<file path="config.mk">
export PLATFORM = ihp-sg13g2
export DESIGN_NAME = mul_share_arbiter
export DESIGN_NICKNAME = d
export VERILOG_FILES = /design/src/rtl/mul_arb_pkg.sv /design/src/rtl/mul_core.sv /design/src/rtl/mul_share_arbiter.sv
export SDC_FILE = /design/constraint.sdc
export NUM_CORES = 1
export LEC_CHECK = 0
export BUFFER_PORTS_ARGS = -buffer_cell sg13g2_buf_2
export CAP_MARGIN = 10
export CORE_MARGIN = 22
export CORE_UTILIZATION = 55
export DETAILED_ROUTE_END_ITERATION = 12
export GPL_TIMING_DRIVEN = 0
export MAX_ROUTING_LAYER = Metal4
export PLACE_DENSITY = 0.81
export SKIP_LAST_GASP = 1
export SYNTH_ARGS = -nofsm -noshare
export SYNTH_HDL_FRONTEND = slang
export SYNTH_SLANG_ARGS = --single-unit
</file>
<file path="constraint.sdc">
create_clock -name clk -period 2 [get_ports clk]
set_input_delay 0.2 -clock clk [delete_from_list [all_inputs] [get_ports clk]]
set_output_delay 0.2 -clock clk [all_outputs]
set_load 0.05 [all_outputs]
</file>
<file path="src/rtl/mul_arb_pkg.sv">
`default_nettype none
// ============================================================================
// Module   : mul_arb_pkg
// Brief    : Shared types and constants for the shared-multiplier arbiter.
// Revision : 1.0
// ============================================================================
package mul_arb_pkg;

  typedef enum logic [1:0] {
    IDLE = 2'd0,
    CALC = 2'd1,
    HOLD = 2'd2
  } state_t;

  localparam int unsigned c_CNT_W = 8;

  typedef logic req_id_t;

endpackage
`default_nettype wire

</file>
<file path="src/rtl/mul_core.sv">
`default_nettype none
// ============================================================================
// Module   : mul_core
// Brief    : Combinational N x N -> 2N unsigned multiplier.
// Revision : 1.0
// ============================================================================
module mul_core #(
  parameter int N = 4
) (
  input  logic [N-1:0]   i_a,
  input  logic [N-1:0]   i_b,
  output logic [2*N-1:0] o_p
);

  // Widen before multiplying so the full 2N-bit product is kept.
  assign o_p = (2*N)'(i_a) * (2*N)'(i_b);

endmodule
`default_nettype wire

</file>
<file path="src/rtl/mul_share_arbiter.sv">
`default_nettype none
// ============================================================================
// Module   : mul_share_arbiter
// Brief    : Round-robin arbiter sharing one multiplier between two requesters.
// Revision : 1.0
// ============================================================================
module mul_share_arbiter
  import mul_arb_pkg::*;
#(
  parameter int N = 4
) (
  input  logic               clk,
  input  logic               rst,
  input  logic               req0_valid,
  input  logic [N-1:0]       req0_a,
  input  logic [N-1:0]       req0_b,
  output logic               req0_ready,
  input  logic               req1_valid,
  input  logic [N-1:0]       req1_a,
  input  logic [N-1:0]       req1_b,
  output logic               req1_ready,
  output logic               res_valid,
  output logic [2*N-1:0]     res_product,
  output logic               res_id,
  input  logic               res_ready,
  output logic               busy,
  output logic [c_CNT_W-1:0] done_cnt0,
  output logic [c_CNT_W-1:0] done_cnt1
);

  state_t         r_state;
  state_t         w_next;
  req_id_t        r_last_grant;
  req_id_t        r_id;
  logic [N-1:0]   r_a;
  logic [N-1:0]   r_b;
  logic           w_grant;
  req_id_t        w_grant_id;
  logic           w_done;
  logic [2*N-1:0] w_product;

  mul_core #(.N(N)) u_mul_core (
    .i_a (r_a),
    .i_b (r_b),
    .o_p (w_product)
  );

  always_comb begin
    w_next     = r_state;
    w_grant    = 1'b0;
    w_grant_id = r_last_grant;
    w_done     = 1'b0;
    req0_ready = 1'b0;
    req1_ready = 1'b0;
    case (r_state)
      IDLE: begin
        // Gated by rst so no ready escapes while reset is held.
        if (!rst) begin
          if (req0_valid && req1_valid) begin
            w_grant    = 1'b1;
            w_grant_id = ~r_last_grant;
          end else if (req0_valid) begin
            w_grant    = 1'b1;
            w_grant_id = 1'b0;
          end else if (req1_valid) begin
            w_grant    = 1'b1;
            w_grant_id = 1'b1;
          end
        end
        req0_ready = w_grant && !w_grant_id;
        req1_ready = w_grant && w_grant_id;
        if (w_grant) w_next = CALC;
      end
      CALC: w_next = HOLD;
      HOLD: begin
        if (res_ready) begin
          w_done = 1'b1;
          w_next = IDLE;
        end
      end
      default: w_next = IDLE;
    endcase
  end

  always_ff @(posedge clk or posedge rst) begin
    if (rst) begin
      r_state      <= IDLE;
      r_last_grant <= 1'b1;
      r_id         <= 1'b0;
      r_a          <= '0;
      r_b          <= '0;
      res_product  <= '0;
      res_id       <= 1'b0;
      done_cnt0    <= '0;
      done_cnt1    <= '0;
    end else begin
      r_state <= w_next;
      if (w_grant) begin
        r_a          <= w_grant_id ? req1_a : req0_a;
        r_b          <= w_grant_id ? req1_b : req0_b;
        r_id         <= w_grant_id;
        r_last_grant <= w_grant_id;
      end
      if (r_state == CALC) begin
        res_product <= w_product;
        res_id      <= r_id;
      end
      if (w_done) begin
        if (res_id) done_cnt1 <= done_cnt1 + c_CNT_W'(1);
        else        done_cnt0 <= done_cnt0 + c_CNT_W'(1);
      end
    end
  end

  assign res_valid = (r_state == HOLD);
  assign busy      = (r_state != IDLE);

endmodule
`default_nettype wire
</file>
**Word level (Yosys, flattened, before mapping)**

Index checks and enable logic that the tools add are counted.

- Register bits after elaboration: 37
- Input bits: 21
- Output and inout port bits: 29
- Word-level logic and storage cells: 48

- $add $sub $neg: 2
- $mul: 1
- Eq/ne operators: 4
- Multiplexer cells: 21
- Bitwise logic cells: 2
- Reduce and logical (&&, ||, !) cells: 9

Operators with widths:

| operator | number |
|---|---|
| adder 8 x 1 -> 8 bit (second input constant) | 2 |
| two-way mux 1 bit | 16 |
| multiplier 4 x 4 -> 8 bit | 1 |
| two-way mux 4 bit | 2 |
| one-hot mux 2 bit (3 select lines) | 1 |
| AND reduction 2 bit | 3 |
| two-way mux 2 bit | 2 |
| inequality test 2 x 1 -> 1 bit (second input constant) | 2 |
| logical AND 1 bit | 3 |
| equality test 2 x 1 -> 1 bit (second input constant) | 1 |
| equality test 2 bit (second input constant) | 1 |
| zero test 2 bit | 1 |
| NOT 1 bit | 2 |
| nonzero test 2 bit | 1 |
| zero test 1 bit | 1 |

**Longest topological paths before layout**

Gate-level depths: netlist of run 1.

- Word-level depth: 8
- Mapped depth: 9
- Mapped depth without buffers: 7

**By module**

Synthesis of run 1 repeated with hierarchy kept, for this count alone.

- Cells, all modules: 269
- Area total of the unflattened synthesis: 4298.0 sq um

By module, submodules not included:

| module | instances | cells an instance | area an instance (sq um) |
|---|---|---|---|
| mul_share_arbiter | 1 | 158 | 3086.3 |
| mul_core | 1 | 111 | 1211.7 |

**Worst setup path after synthesis of run 1**

OpenSTA, ideal clock, no wires.

- Path type: input to output
- Start point: in rst
- End point: out req1_ready
- Arrival time: 1.554 ns
- Setup slack: 0.246 ns
- Stages on the path: 6
- Buffers on the path: 2
- Cell sequence: inv_1 nand2_1 a22oi_1 buf_1 buf_1 and2_1

- Cells in the longest elaborated chain, start to end: 4
- Elaborated cells on any way between the ends: 6

Ends and longest elaborated chain:

| what | RTL line | source |
|---|---|---|
| start: declaration | mul_share_arbiter.sv:13 | `input logic rst,` |
| two-way mux 1 bit | mul_share_arbiter.sv:58 | `if (!rst) begin` |
| two-way mux 1 bit | mul_share_arbiter.sv:55 | `case (r_state)` |
| logical AND 1 bit (*) | mul_share_arbiter.sv:71 | `req1_ready = w_grant && w_grant_id;` |
| two-way mux 1 bit (*) | mul_share_arbiter.sv:55 |  |
| end: declaration | mul_share_arbiter.sv:21 | `output logic req1_ready,` |

Mark *: on every way between the ends. The rest lies on a longest branch, timed or not. The select of a mux whose other input is x is not followed.

**Worst setup path after layout of run 1**

- Start point: in rst
- End point: out req0_ready

- Cells in the longest elaborated chain, start to end: 5
- Elaborated cells on any way between the ends: 7

Ends and longest elaborated chain:

| what | RTL line | source |
|---|---|---|
| two-way mux 1 bit | mul_share_arbiter.sv:58 |  |
| two-way mux 1 bit | mul_share_arbiter.sv:55 |  |
| zero test 1 bit | mul_share_arbiter.sv:70 | `req0_ready = w_grant && !w_grant_id;` |
| logical AND 1 bit (*) | mul_share_arbiter.sv:70 |  |
| two-way mux 1 bit (*) | mul_share_arbiter.sv:55 |  |
| end: declaration | mul_share_arbiter.sv:17 | `output logic req0_ready,` |

Marked as above.

==> results.json, run 1 <==
{
  "drv_fanout": 0,
  "synth_common_cells": "37 x dfrbpq_1, 34 x nand2_1, 22 x o21ai_1, 20 x nor2_1, 17 x xnor2_1",
  "rsz0062_at_grt": "false",
  "yosys-top-cells-area": "dfrbpq_1 46%, nand2_1 6.2%, xnor2_1 6.2%",
  "die-width_um": 129,
  "max-vdd-ir-drop_uv": 8140,
  "crit_path_frequent_cell": "buf_2",
  "cts_sinks": 37,
  "diodes": 0,
  "dieArea_um2": 16600,
  "post-cts-setup-buffer-count": 0,
  "crit_path_max_incr_delay_ns": 0.18,
  "synth_area_um2": 3960,
  "num_io_pins": 50,
  "dominantRegCellSynth": "dfrbpq_1",
  "clock.fmax_mhz": 550,
  "core_um2": 7030,
  "dpl.cell_count": 317,
  "hold_slack_ns": 0.181,
  "hold_viol_final": 0,
  "synth.avg_cell_area_um2": 16.0,
  "grt_pass1_vias": 1946,
  "worst_pin_slew_ns": 0.255,
  "drtPass1Iterations": 4,
  "cp_max_fo": 8,
  "maxCapViolCount": 0,
  "critPathSlowestCell": "buf_2",
  "tns_ns": 0,
  "hpwl_mm": 6.20,
  "arrival_ns": 1.62,
  "gr-usage-all-layers_pct": 9.36,
  "syn_inst": 247,
  "status": "finished clean",
  "cp.required_ns": 1.80,
  "gp_congestion": 0.656,
  "wl_mm": 7.68,
  "clkTransAtPathRegs_ns": 0.04,
  "synth_seq_cells": 37,
  "critPathTopFamily": "buffers and inverters",
  "n_tap_cell": 0,
  "cts_buffer_depth": 2,
  "setup_viol": 0,
  "nets": 349,
  "grt_max_degree": 9,
  "dp_slack_ns": -0.0266,
  "overflow": 0,
  "vias_per_cell": 5.91,
  "die_h_um": 129,
  "critical_path_class": "input port to output pin",
  "slew_headroom_pct": 89.8,
  "rows": 22,
  "crit_chain": "buf_2 > inv_1 > buf_1 > buf_2 > buf_2 > nand2_1 > a22oi_1 > buf_1 > buf_1 > buf_2 > nor2b_1 > buf_2",
  "yosysMostFrequentCell": "dfrbpq_1",
  "stdcell_count": 329,
  "clock_tree.root_cell": "buf_4",
  "synth_top_area_share_pct": 45.8,
  "synth_area_leader_cell": "dfrbpq_1",
  "slew_violations": 0,
  "cts_hold_buf": 0,
  "numCtsBuffers": 9,
  "setup_ws_ns": 0.181,
  "drive_above_1_share_pct": 22.8,
  "clkLatencyLatePin_ns": 0.22,
  "htreeDepth": 3,
  "ys_warn_count": 1,
  "drc": 0,
  "yosysSeqAreaShare_pct": 45.8,
  "wl_per_cell_um": 23.4,
  "path_buf_inv": 9,
  "fin_crit_sh_pct": 90.9,
  "vias": 1944,
  "hp-class": "input port to flop",
  "initial_utilization_pct": 56.3,
  "grt_pass1_wl_mm": 12.3,
  "start_kind": "input port",
  "numPortBuffers": 49,
  "antenna_found_initial": 0,
  "powerDensity_nw_per_um2": 718,
  "synth_nets": 268,
  "fin_util_pct": 67.0,
  "fin_skew_ns": 0.00345,
  "p_leak_nw": 170,
  "drt_iter0_markers": 182,
  "drtAntennaViolNets": 0,
  "area_growth_pct": 18.9,
  "post-route-min-period_ns": 1.82,
  "crit_path_end_kind": "output pin",
  "tritoncts": "done",
  "yosysUniqueCellTypes": 31
}
==> layout make-up <==
type | instances | area, um2
flip-flops and latches | 37 | 1810
inverters | 11 | 59.9
fillers | 370 | 2320
clock inverters | 3 | 16.3
plain buffers | 17 | 218
clock buffers | 9 | 131
repair buffers | 70 | 602
multi-input cells | 182 | 1870
==> per-layer routing <==
metal	track usage (%)	up-vias	wire [um]
Metal5	-	-	0
Metal4	0	0	145
Metal3	10.0	45	3360
Metal2	17.9	875	4180
Metal1	-	1024	-
==> stage by stage <==
stage / power, W / cell area, um2
floorplan: 0.00264 / 3960
global placement: 0.00295 / 4400
detailed placement: 0.00304 / 4550
CTS: 0.00338 / 4700
global route: 0.00359 / 4700
finish: 0.00338 / 4700
==> worst register-to-register path: stages, from the launching register on <==
cell,delay [ns]
dfrbpq_1,0.19
buf_8,0.07
buf_1,0.17
buf_8,0.13
buf_1,0.16
nand4_1,0.14
o21ai_1,0.11
inv_1,0.10
a221oi_1,0.17
o21ai_1,0.13
xnor2_1,0.14
o21ai_1,0.09
==> worst paths after layout <==
| path | cells after the start | to | slack (ns) | from |
|---|---|---|---|---|
| setup / recovery | 12 | req0_ready | 0.18 | rst |
| hold / removal | 3 | r_state[1] | 0.18 | res_ready |
| setup reg to reg | 11 | res_product[6] | 0.28 | r_a[0] |
| hold reg to reg | 1 | done_cnt0[7] | 0.28 | done_cnt0[7] |
| max in group asynchronous | 6 | done_cnt1[3] | 0.91 | rst |
| min in group asynchronous | 3 | res_product[7] | 0.39 | rst |
==> cells by family after synthesis <==
kind of cell    count (synthesis)  share of synthesized area [%]
flops                          37                           45.8
mux                             7                           3.21
simple gates                  101                           22.3
xor+xnor                       25                           9.17
buf+inv                        28                           7.02
compound gates                 49                           12.5
==> timing repair <==
action                                  in CTS  in global routing
endpoints found under the setup margin       1                  1
cloned                                       0                  0
gates resized for setup                      1                  2
==> where the power goes <==
part           internal, W  total [W]  switching [W]
clock             0.000169   0.000333       0.000163
sequential         0.00134    0.00145       0.000112
combinational     0.000648    0.00160       0.000949
total              0.00215    0.00338        0.00122
==> cell usage in the layout, fill, tap and decap left out, drive strengths merged <==
master | netlist | routed
nor3 | 2 | 2
a21o | 2 | 2
a221oi | 6 | 6
inv | 11 | 14
nand2 | 34 | 34
and2 | 10 | 10
o21ai | 22 | 22
buf | 17 | 96
xnor2 | 17 | 17
and4 | 4 | 4
a22oi | 5 | 5
nor4 | 1 | 1
nor2 | 21 | 21
nor2b | 8 | 8
a21oi | 14 | 14
or2 | 2 | 2
nand3b | 4 | 4
nand3 | 7 | 7
nand2b | 2 | 2
and3 | 3 | 3
dfrbpq | 37 | 37
nand4 | 3 | 3
mux2 | 7 | 7
xor2 | 8 | 8
==> state kept, by name, indices dropped and copies added (netlist names) <==
| signal | cells |
|---|---|
| r_b | 4 |
| done_cnt0 | 8 |
| res_id | 1 |
| r_id | 1 |
| r_state | 2 |
| res_product | 8 |
| done_cnt1 | 8 |
| r_a | 4 |
| r_last_grant | 1 |
(Power assumes the default switching activity.)
==> run 2, diff against run 1 <==
- ABC_AREA: not set -> 1
- CORE_UTILIZATION: 55 -> 54
- SKIP_CTS_REPAIR_TIMING: not set -> 1
==> results.json, run 2 <==
{
  "status": "finished clean",
  "worst_pin_slew_ns": 0.256,
  "cts_sinks": 37,
  "crit_path_max_incr_delay_ns": 0.25,
  "antenna_found_initial": 0,
  "yosysUniqueCellTypes": 21,
  "initial_utilization_pct": 55.2,
  "synth_xor_area_share_pct": 11.1,
  "maxCapViolCount": 0,
  "p_leak_nw": 163,
  "dieArea_um2": 15600,
  "drtPass1Iterations": 4,
  "start_kind": "input port",
  "rr_endpoint": "res_product[6]",
  "powerDensity_nw_per_um2": 685,
  "grt_pass1_vias": 1662,
  "drive_above_1_share_pct": 24.4,
  "critical_path_class": "input port to output pin",
  "hold_end": "r_state[1]",
  "r2r_start": "r_a[0]",
  "path_buf_inv": 5,
  "wl_per_cell_um": 20.7,
  "overflow": 0,
  "max-vdd-ir-drop_uv": 8270,
  "synth_seq_cells": 37,
  "hold_viol_final": 0,
  "die_h_um": 125,
  "min_path_cells": 2,
  "synthMuxAreaShare_pct": 0,
  "crit_path_frequent_cell": "nand2_1",
  "die-width_um": 125,
  "synth.avg_cell_area_um2": 15.4,
  "numPortBuffers": 49,
  "clkTransAtPathRegs_ns": 0.04,
  "arrival_ns": 1.45,
  "clkLatencyLatePin_ns": 0.22,
  "hp-class": "input port to flop",
  "grt_pass1_wl_mm": 9.86,
  "r2r_slack_ns": 0.54,
  "synth_comb_area_leader": "simple AND/OR/NAND/NOR gates",
  "fin_util_pct": 65.5,
  "layout_commonest_cell": "buf_2",
  "vias_per_cell": 5.40,
  "num_io_pins": 50,
  "numCtsBuffers": 9,
  "setup_viol": 0,
  "cp.required_ns": 1.80,
  "synth_common_cells": "42 x nand2_1, 37 x dfrbpq_1, 32 x inv_1, 22 x nand3_1, 17 x xnor2_1",
  "synth_area_leader_cell": "dfrbpq_1",
  "crit_path_end_kind": "output pin",
  "nets": 319,
  "grt_max_degree": 9,
  "core_um2": 6400,
  "gp_congestion": 0.675,
  "critPathTopFamily": "buffers and inverters",
  "drt_iter0_markers": 69,
  "dominantRegCellSynth": "dfrbpq_1",
  "synth_area_um2": 3530,
  "wl_mm": 6.20,
  "post-route-min-period_ns": 1.65,
  "drc": 0,
  "yosysSeqAreaShare_pct": 51.3,
  "critPathSlowestCell": "buf_1",
  "drv_fanout": 0,
  "clock_tree.root_cell": "buf_4",
  "ys_warn_count": 1,
  "tritoncts": "done",
  "cp_max_fo": 8,
  "rsz0062_at_grt": "false",
  "htreeDepth": 3,
  "yosys-top-cells-area": "dfrbpq_1 51%, nand2_1 8.6%, xnor2_1 7.0%",
  "path_depth": 9,
  "slew_violations": 0,
  "drtAntennaViolNets": 0,
  "cts_buffer_depth": 2,
  "gr-usage-all-layers_pct": 7.95,
  "syn_inst": 229,
  "yosysMostFrequentCell": "nand2_1",
  "synth_nets": 250,
  "synthSimpleGateAreaFrac_pct": 23.4,
  "diodes": 0,
  "fin_skew_ns": 0.00433,
  "synth-compound-area-share_pct": 8.67,
  "rows": 21,
  "n_tap_cell": 0,
  "clock.fmax_mhz": 606,
  "synth_top_area_share_pct": 51.3,
  "area_growth_pct": 18.6,
  "hpwl_mm": 5.11,
  "slew_headroom_pct": 89.8,
  "tns_ns": 0,
  "min_from": "res_ready",
  "fin_crit_sh_pct": 82.5,
  "vias": 1615,
  "r2r_cells": 11,
  "layout_common_cells": "49 x buf_2, 42 x nand2_1, 37 x dfrbpq_1",
  "crit_chain": "buf_2 > inv_2 > buf_1 > buf_1 > nand2_1 > nand2_1 > nand2_1 > nor2_1 > buf_2",
  "top_regs": "done_cnt0 (8), done_cnt1 (8), res_product (8)"
}
-- run 2: changes by cell type after synthesis, sizes merged, moves of 9 or more --
cell / previous run / this run
nand3: 7 / 22
nand2: 34 / 49
buf: 17 / 2
inv: 11 / 33
o21ai: 22 / 13
nor2: 21 / 12
-- run 2: through the flow --
step	power [W]	worst slack (ns)	cell area [um2]	hold WS (ns)	instances
after global placement	0.00252	0.270	3980	0.268	278
after detailed placement	0.00256	0.331	4050	0.273	287
after global routing	0.00303	0.213	4190	0.123	299
after CTS	0.00289	0.341	4190	0.134	299
after floorplan	0.00228	0.316	3540	0.268	229
final	0.00287	0.350	4190	0.146	299
-- run 2: cells by family (layout without fill, tap and decap cells) --
kind of cell	Yosys count	in the layout
xor+xnor	27	27
flops	37	37
simple gates	99	99
buf+inv	35	105
compound gates	31	31
-- run 2: where the power goes --
| group | internal (W) | total (W) | switching [W] |
|---|---|---|---|
| registers | 0.00135 | 0.00149 | 0.000141 |
| clock network | 0.000169 | 0.000330 | 0.000161 |
| logic | 0.000376 | 0.00105 | 0.000674 |
-- run 2: area by class of cell --
type	count	area, um2
fill	314	2210
sequential	37	1810
multi-input combinational	157	1530
timing repair buffer	58	510
inverter	33	183
clock buffer	9	131
clock inverter	3	16.3
buffer	2	14.5
-- run 2: how the worst max path moves through the flow --
stage               startpoint          to
floorplan                  rst      r_a[0]
global placement           rst  req0_ready
detailed placement         rst      r_a[1]
CTS                        rst  req1_ready
global route               rst  req1_ready
finish                     rst  req1_ready
-- run 2: metal layers --
layer | vias up | routed length, um | GRT usage (%)
Metal4 | 0 | 99 | 0
Metal1 | 894 | - | -
Metal3 | 19 | 2890 | 9.12
Metal5 | - | 0 | -
Metal2 | 702 | 3210 | 14.3
